**src/rtl/riscv_pkg.sv**
```systemverilog
// riscv_pkg: shared RV32 definitions used by the EX-stage units.
// Contents: XLEN, the mulctl op encodings (func3[1:0]), and the multiply FSM states.
package riscv_pkg;

   localparam int XLEN = 32;

   typedef enum logic [1:0] {
      MUL_LO  = 2'b00,
      MULH_SS = 2'b01,
      MULH_SU = 2'b10,
      MULH_UU = 2'b11
   } mulctl_e;

   typedef enum logic [1:0] {
      MS_IDLE = 2'b00,
      MS_CALC = 2'b01,
      MS_HOLD = 2'b10
   } mul_state_e;

endpackage

```
**src/rtl/mul_operand_cond.sv**
```systemverilog
// mul_operand_cond: combinational sign/magnitude extraction for the multiply operands.
// Ports: mulctl_i (op select), a_i/b_i (rs1/rs2) -> a_mag_o/b_mag_o (|a|,|b|), neg_o (product sign).
module mul_operand_cond
   import riscv_pkg::*;
(
   input  logic [1:0]      mulctl_i,
   input  logic [XLEN-1:0] a_i,
   input  logic [XLEN-1:0] b_i,
   output logic [XLEN-1:0] a_mag_o,
   output logic [XLEN-1:0] b_mag_o,
   output logic            neg_o
);

   logic a_sgn;
   logic b_sgn;

   // An operand only counts as negative when the op treats it as signed.
   always_comb begin
      a_sgn = 1'b0;
      b_sgn = 1'b0;
      case (mulctl_e'(mulctl_i))
         MUL_LO, MULH_SS: begin
            a_sgn = a_i[XLEN-1];
            b_sgn = b_i[XLEN-1];
         end
         MULH_SU: a_sgn = a_i[XLEN-1];
         default: ;
      endcase
   end

   // 0x80000000 negates to itself, which read unsigned is 2^31.
   assign a_mag_o = a_sgn ? -a_i : a_i;
   assign b_mag_o = b_sgn ? -b_i : b_i;
   assign neg_o   = a_sgn ^ b_sgn;

endmodule

```
**src/rtl/mul_unit.sv**
```systemverilog
// mul_unit: iterative radix-2 shift-add RV32M multiplier (MUL/MULH/MULHSU/MULHU).
// Ports: clk_i, rst_ni (sync, active-low), mulstart_i (level request), mulctl_i, a_i, b_i;
//        busy_o (in CALC), done_o (1-cycle pulse on entering HOLD), result_o (registered).
// Option: define MUL_EARLY_OUT_EN to leave CALC as soon as the multiplier register is zero.
module mul_unit
   import riscv_pkg::*;
(
   input  logic            clk_i,
   input  logic            rst_ni,
   input  logic            mulstart_i,
   input  logic [1:0]      mulctl_i,
   input  logic [XLEN-1:0] a_i,
   input  logic [XLEN-1:0] b_i,
   output logic            busy_o,
   output logic            done_o,
   output logic [XLEN-1:0] result_o
);

   mul_state_e        state_q, state_d;
   logic [2*XLEN-1:0] acc_q, acc_d;
   logic [2*XLEN-1:0] mcand_q, mcand_d;
   logic [XLEN-1:0]   mplier_q, mplier_d;
   logic [5:0]        cnt_q, cnt_d;
   logic              neg_q, neg_d;
   mulctl_e           ctl_q, ctl_d;
   logic [XLEN-1:0]   result_q, result_d;
   logic              done_q, done_d;

   logic [XLEN-1:0]   a_mag;
   logic [XLEN-1:0]   b_mag;
   logic              neg;
   logic              calc_last;
   logic [2*XLEN-1:0] prod;

   mul_operand_cond u_cond (
      .mulctl_i (mulctl_i),
      .a_i      (a_i),
      .b_i      (b_i),
      .a_mag_o  (a_mag),
      .b_mag_o  (b_mag),
      .neg_o    (neg)
   );

   // Default build spends one extra CALC edge after the 32nd iteration
   // to apply the sign and register the result.
`ifdef MUL_EARLY_OUT_EN
   assign calc_last = (mplier_q == '0);
`else
   assign calc_last = (cnt_q == 6'd32);
`endif

   always_ff @(posedge clk_i) begin
      if (!rst_ni) begin
         state_q  <= MS_IDLE;
         acc_q    <= '0;
         mcand_q  <= '0;
         mplier_q <= '0;
         cnt_q    <= '0;
         neg_q    <= 1'b0;
         ctl_q    <= MUL_LO;
         result_q <= '0;
         done_q   <= 1'b0;
      end else begin
         state_q  <= state_d;
         acc_q    <= acc_d;
         mcand_q  <= mcand_d;
         mplier_q <= mplier_d;
         cnt_q    <= cnt_d;
         neg_q    <= neg_d;
         ctl_q    <= ctl_d;
         result_q <= result_d;
         done_q   <= done_d;
      end
   end

   always_comb begin
      state_d = state_q;
      case (state_q)
         MS_IDLE: if (mulstart_i) state_d = MS_CALC;
         MS_CALC: if (calc_last) state_d = MS_HOLD;
         MS_HOLD: if (!mulstart_i) state_d = MS_IDLE;
         default: state_d = MS_IDLE;
      endcase
   end

   always_comb begin
      acc_d    = acc_q;
      mcand_d  = mcand_q;
      mplier_d = mplier_q;
      cnt_d    = cnt_q;
      neg_d    = neg_q;
      ctl_d    = ctl_q;
      result_d = result_q;
      done_d   = 1'b0;
      prod     = neg_q ? -acc_q : acc_q;
      case (state_q)
         MS_IDLE: begin
            if (mulstart_i) begin
               acc_d    = '0;
               mcand_d  = {{XLEN{1'b0}}, a_mag};
               mplier_d = b_mag;
               cnt_d    = '0;
               neg_d    = neg;
               ctl_d    = mulctl_e'(mulctl_i);
            end
         end
         MS_CALC: begin
            if (calc_last) begin
               result_d = (ctl_q == MUL_LO) ? prod[XLEN-1:0]
                                            : prod[2*XLEN-1:XLEN];
               done_d   = 1'b1;
            end else begin
               if (mplier_q[0]) acc_d = acc_q + mcand_q;
               mcand_d  = mcand_q << 1;
               mplier_d = mplier_q >> 1;
               cnt_d    = cnt_q + 6'd1;
            end
         end
         default: ;
      endcase
   end

   always_comb begin
      busy_o   = (state_q == MS_CALC);
      done_o   = done_q;
      result_o = result_q;
   end

endmodule

```
**config.mk**
```make
export PLATFORM = ihp-sg13g2
export DESIGN_NAME = mul_unit
export DESIGN_NICKNAME = d
export VERILOG_FILES = /design/src/rtl/riscv_pkg.sv /design/src/rtl/mul_operand_cond.sv /design/src/rtl/mul_unit.sv
export SDC_FILE = /design/constraint.sdc
export NUM_CORES = 1
export LEC_CHECK = 0
export ABC_AREA = 1
export BUFFER_PORTS_ARGS = -buffer_cell sg13g2_buf_2
export CAP_MARGIN = 20
export CORE_MARGIN = 18
export CORE_UTILIZATION = 56
export CTS_BUF_LIST = sg13g2_buf_16
export DETAILED_ROUTE_END_ITERATION = 12
export PLACE_DENSITY = 0.89
export RECOVER_POWER = 50
export SLEW_MARGIN = 20
export SYNTH_ARGS = -nofsm -noshare
export SYNTH_HDL_FRONTEND = slang
export SYNTH_SLANG_ARGS = --single-unit
```
**constraint.sdc**
```tcl
create_clock -name clk_i -period 3.4 [get_ports clk_i]
set_input_delay 0.51 -clock clk_i [delete_from_list [all_inputs] [get_ports clk_i]]
set_output_delay 0.51 -clock clk_i [all_outputs]
set_load 0.02 [all_outputs]
```
==> results of run 1 <==
state kept, by name, indices dropped and copies added, names as in the netlist:
| name | flops |
|---|---|
| cnt_q | 6 |
| mplier_q | 32 |
| mcand_q | 64 |
| ctl_q | 2 |
| acc_q | 64 |
| result_o | 32 |
| state_q | 2 |
| neg_q | 1 |
| done_o | 1 |
power by group through the flow:
| stage | Sequential (mW) | Combinational [mW] | Clock (mW) |
|---|---|---|---|
| after floorplan | 3.40 | 0.440 | 0 |
| after global placement | 3.42 | 0.612 | 0 |
| after detailed placement | 3.42 | 0.640 | 0 |
| after CTS | 3.40 | 0.672 | 2.14 |
| after global routing | 3.40 | 0.814 | 2.23 |
| final | 3.40 | 0.737 | 2.14 |
cells by family after synthesis:
logic type / Yosys count / share of synthesized area [%]
AO/OA/AOI/OAI: 643 / 22.5
XOR/XNOR: 59 / 3.18
flip-flops: 204 / 37.1
AND/OR/NAND/NOR: 924 / 27.5
other: 1 / 0.0270
buffers and inverters: 412 / 9.66
cell type report:
type                            count  area, um2  share of cell area [%]
Tie cell                          204       1480                    4.60
Clock buffer                       33       1500                    4.65
Sequential cell                   204      10000                    31.0
Inverter                          256       1450                    4.50
Timing Repair Buffer              391       3100                    9.61
Multi-Input combinational cell   1626      14700                    45.6
Clock inverter                      1       10.9                  0.0338
worst paths after layout:
path / slack (ps) / cells past startpoint / end / startpoint
max: -150 / 40 / result_o[29] / acc_q[0]
min: 290 / 2 / cnt_q[2] / cnt_q[2]
max reg2reg: -150 / 40 / result_o[29] / acc_q[0]
min reg2reg: 290 / 2 / cnt_q[2] / cnt_q[2]
layer usage:
layer   vias to the layer above  GRT usage [%]  routed length [um]
Metal1                     8187              -                   -
Metal2                     7287           30.7               30900
Metal3                      984           17.3               25100
Metal4                        8           1.09                6090
Metal5                        -              0                  28
synth_stat cells (all sizes together) (7+ instances only):
cell | count | share of area (%)
a21o | 32 | 1.5
a21oi | 326 | 11
a221oi | 7 | 0.38
a22oi | 36 | 1.5
and2 | 17 | 0.57
buf | 156 | 4.4
dfrbpq | 204 | 37
inv | 256 | 5.2
nand2 | 396 | 11
nand2b | 41 | 1.4
nand3 | 79 | 2.7
nand3b | 11 | 0.52
nand4 | 15 | 0.61
nor2 | 281 | 7.8
nor2b | 31 | 1.1
nor3 | 38 | 1.4
o21ai | 242 | 8.2
xnor2 | 48 | 2.6
xor2 | 11 | 0.59
tightest hold or removal path, stage by stage (launching register included):
cell and delay (ps):
dfrbpq_1 170, a21oi_1 40, nor3_1 40
timing repair:
action                     4_1_cts  5_1_grt
gates resized for setup          3      130
setup endpoints to repair       10       47
pin swaps                        1       53
setup buffers                   26       66
stage by stage:
stage,hold WS (ps),setup slack (ps),total power [mW],cell area (um2),instances
final,288,-152,6.28,32200,2715
after global routing,307,-432,6.45,32200,2715
after CTS,289,-7.24,6.21,31400,2660
after detailed placement,281,-301,4.06,29600,2600
after global placement,279,-137,4.03,29600,2600
after floorplan,265,26.3,3.85,28400,2446
==> summary.txt, run 1 <==
P_leak - 1120 nW
Fin. Hold Viols - 0
Logic pwr share - 11.7%
Routed Antenna Nets - 0
P_sw - 1.24 mW
CP Buf/Inv Count - 3
hpwl dp - 47.4 mm
TritonCTS Buffers - 31
share of cells above drive strength 1 - 9.54%
ys flop type - dfrbpq_1
failing checks - negative setup slack
post-synth cell types - 35
Fin Setup TNS - -930 ps
I/O Buffers - 102
Nets - 2783
HP Class - reg -> reg
max-fanout violation count - 0
diode count - 0
CTS H-tree lvls - 2
Die W - 255 um
CTS tree - built
Final Cycle Share - 104%
worst skew pair latency - 250 ps
pwr dens - 195 nW/um2
Avg WL per Cell - 22.9 um
Root Buffer - buf_16
internal power - 5.03 mW
initial DRC count - 1287
fin util - 68.3%
CP delay by family, top - simple AND/OR/NAND/NOR gates
crit end category - register
Seq/Total Area, Yosys - 37.1%
Core Box Area - 47200 um2
most frequent cells in the layout - 336 x nand2_1, 312 x buf_1, 309 x a21oi_1, 246 x nor2_1, 242 x o21ai_1
P&R area growth vs syn - 19.6%
Fmax achieved - 0.282 GHz
max incr delay on CP - 190 ps
vias in the first global route - 14979
Slew Viols, Final - 0
Via density - 6.06
commonest non-fill, non-tap cell in the layout - nand2_1
Mapped Avg Cell Area - 12.0 um2
clock transition at the registers of the reported paths - 20 ps
setup ws final - -152 ps
status - finished, violations left
unrepaired setup endpoints after global routing - yes
DRT Wirelength - 62.1 mm
Tapcells - 0
Post-Syn Instances - 2243
Worst Setup Path Type - reg -> reg
final setup vio count - 11
die area - 65200 um2
Seq cells post-synth - 204
first-pass GRT wire length - 95.3 mm
largest net degree at the start of global routing - 9
CP max FO - 4
yosys warns - 1
clk sinks - 204
via count - 16466
sequential power share - 54.1%
Slew HR - 81.3%
VDD IR-drop max - 0.00898 V
Hold-fix buffers, CTS - 0
Net Sw Frac - 19.8%
# IOs - 103
fillcell total - 2302
CP startpoint kind - register
num rows - 57
drc violations - 0
Die Y - 255 um
clk_skew - 6.18 ps
Mapped Area - 26900 um2
Final GP Congestion - 0.556
WP data required - 3530 ps
starting density of the core - 57.1%
CP max stage cell - dfrbpq_2
All-Layer GR Usage - 11.9%
Worst EP arrival - 3680 ps
Slew @ Worst Pin - 469 ps
antenna violations before repair - 0
min cycle time layout - 3550 ps
CTS max path bufs - 3
max cap viols - 0
Pre-antenna DRT Iters - 5
clock power share - 34.1%
GRT Residual Overflow - 0
most used cell, CP - nor2_2
No activity file was read; power rests on OpenSTA's default activity.
==> run 2, diff against run 1 <==
Settings changed: REMOVE_ABC_BUFFERS set to 1.
==> run 2 against run 1 <==
Net effect:
- the run still ends with negative setup slack unresolved
- clock power barely moved
- register-to-register slack improved by 80 ps
- setup slack improved by 81 ps
- final cell count rose by 0.22%
- design area barely moved
- maximum frequency rose by 2.3%
- wire length fell by 0.41%
- sequential share of layout area barely moved
- die area did not move
- non-clock buffer count rose by 6
- critical path type unchanged
- critical endpoint unchanged
- largest cell class unchanged
- largest power group unchanged
==> summary.txt, run 2 (synthesized netlist as in run 1, its figures left out) <==
status - finished, violations left (unchanged)
failing checks - negative setup slack (unchanged)
WP data required - 3530 ps (about the same)
antenna violations before repair - 0 (unchanged)
# IOs - 103 (unchanged)
Avg WL per Cell - 22.7 um (was 22.9 um)
Die Y - 255 um (unchanged)
Core Box Area - 47200 um2 (unchanged)
die area - 65200 um2 (unchanged)
Tapcells - 0 (unchanged)
All-Layer GR Usage - 12.0% (was 11.9%)
max-fanout violation count - 0 (unchanged)
clk_skew - 6.74 ps (was 6.18 ps)
num rows - 57 (unchanged)
VDD IR-drop max - 0.00368 V (was 0.00898 V)
fillcell total - 2344 (was 2302)
final setup vio count - 6 (was 11)
CTS max path bufs - 3 (unchanged)
WL Metal2 - 31.7 mm (was 30.9 mm)
unrepaired setup endpoints after global routing - yes (unchanged)
Metal4 routed WL - 6.15 mm (was 6.09 mm)
Final GP Congestion - 0.533 (was 0.556)
Fin. Hold Viols - 0 (unchanged)
Fin Setup TNS - -283 ps (was -930 ps)
max incr delay on CP - 180 ps (was 190 ps)
most frequent cells in the layout - 350 x nand2_1, 313 x a21oi_1, 312 x buf_1, 242 x o21ai_1, 239 x nor2_1 (was 336 x nand2_1, 312 x buf_1, 309 x a21oi_1, 246 x nor2_1, 242 x o21ai_1)
drc violations - 0 (unchanged)
CTS H-tree lvls - 2 (unchanged)
starting density of the core - 57.1% (unchanged)
Root Buffer - buf_16 (unchanged)
Pre-antenna DRT Iters - 5 (unchanged)
clk sinks - 204 (unchanged)
CP startpoint kind - register (unchanged)
via count - 16641 (was 16466)
vias in the first global route - 15057 (was 14979)
Final Cycle Share - 102% (was 104%)
dpl ws - -341 ps (was -301 ps)
total power - 6.27 mW (was 6.28 mW)
diode count - 0 (unchanged)
Die W - 255 um (unchanged)
min cycle time layout - 3470 ps (was 3550 ps)
Nets - 2789 (was 2783)
worst skew pair latency - 250 ps (about the same)
largest net degree at the start of global routing - 9 (unchanged)
Slew @ Worst Pin - 537 ps (was 469 ps)
initial DRC count - 1177 (was 1287)
GRT Residual Overflow - 0 (unchanged)
share of cells above drive strength 1 - 9.48% (was 9.54%)
Worst EP arrival - 3600 ps (was 3680 ps)
max cap viols - 0 (unchanged)
crit end category - register (unchanged)
I/O Buffers - 102 (unchanged)
HP Class - reg -> reg (unchanged)
CTS tree - built (unchanged)
clock transition at the registers of the reported paths - 30 ps (was 20 ps)
TritonCTS Buffers - 31 (unchanged)
P_leak - 1110 nW (was 1120 nW)
pwr dens - 195 nW/um2 (about the same)
routed wl Metal3 - 24.0 mm (was 25.1 mm)
Routed Antenna Nets - 0 (unchanged)
commonest non-fill, non-tap cell in the layout - nand2_1 (unchanged)
P&R area growth vs syn - 19.6% (about the same)
most used cell, CP - nor2_2 (unchanged)
Largest regs - acc_q x64, mcand_q x64 (unchanged)
Slew Viols, Final - 0 (unchanged)
Via density - 6.12 (was 6.06)
DRT Wirelength - 61.9 mm (was 62.1 mm)
Worst Setup Path Type - reg -> reg (unchanged)
Slew HR - 78.6% (was 81.3%)
CP max FO - 3 (was 4)
hpwl dp - 47.0 mm (was 47.4 mm)
first-pass GRT wire length - 96.3 mm (was 95.3 mm)
Fmax achieved - 0.288 GHz (was 0.282 GHz)
CP max stage cell - dfrbpq_2 (unchanged)
setup ws final - -70.6 ps (was -152 ps)
-- run 2: cell count changes in the layout (fill, tap and decap cells not counted), sizes merged --
cell	previous run	this run
buf	424	430
-- run 2: report_power, final --
part / switching [mW] / total [mW] / internal [mW]
sequential: 0.0404 / 3.40 / 3.36
clock: 0.739 / 2.15 / 1.41
combinational: 0.468 / 0.717 / 0.249
total: 1.25 / 6.27 / 5.02
-- run 2: layout make-up --
class	count	area [um2]	area share, %
tie	204	1480	4.60
inverter	256	1460	4.54
multi-input combinational	1626	14600	45.4
timing repair buffer	397	3120	9.69
sequential	204	10000	31.1
clock inverter	1	10.9	0.0338
clock buffer	33	1500	4.65
-- run 2: final timing paths --
path / from / to / slack, ps / cells past startpoint
min: mplier_q[30] / mplier_q[30] / 290 / 2
min reg2reg: mplier_q[30] / mplier_q[30] / 290 / 2
max: acc_q[0] / result_o[29] / -70 / 40
max reg2reg: acc_q[0] / result_o[29] / -70 / 40
-- run 2: metal layers --
| layer | track usage, % | vias up |
|---|---|---|
| Metal5 | 0 | - |
| Metal1 | - | 8211 |
| Metal4 | 1.04 | 2 |
| Metal3 | 16.6 | 963 |
| Metal2 | 32.1 | 7465 |
-- run 2: what timing repair did --
| item | CTS | global route |
|---|---|---|
| gates resized for setup | 10 | 115 |
| setup buffers | 46 | 61 |
| cloned | 0 | 0 |
| setup endpoints to repair | 11 | 55 |
| hold buffers | 0 | 0 |
| pin swaps | 10 | 33 |
-- run 2: through the flow --
step | hold WS [ps] | util, % | std cells | cell area (um2)
after floorplan | 265 | - | 2290 | 27200
after global routing | 304 | 68.3 | 2721 | 32200
final | 291 | 68.3 | 2721 | 32200
after detailed placement | 285 | 62.7 | 2589 | 29600
after global placement | 281 | 62.7 | 2589 | 29600
after CTS | 294 | 66.7 | 2669 | 31400
-- run 2: critical path, delay by kind of cell, from the launching register on --
family,cells,cell delay [ps]
compound gates,1,60
simple gates,35,2840
flops,1,180
buf+inv,4,280
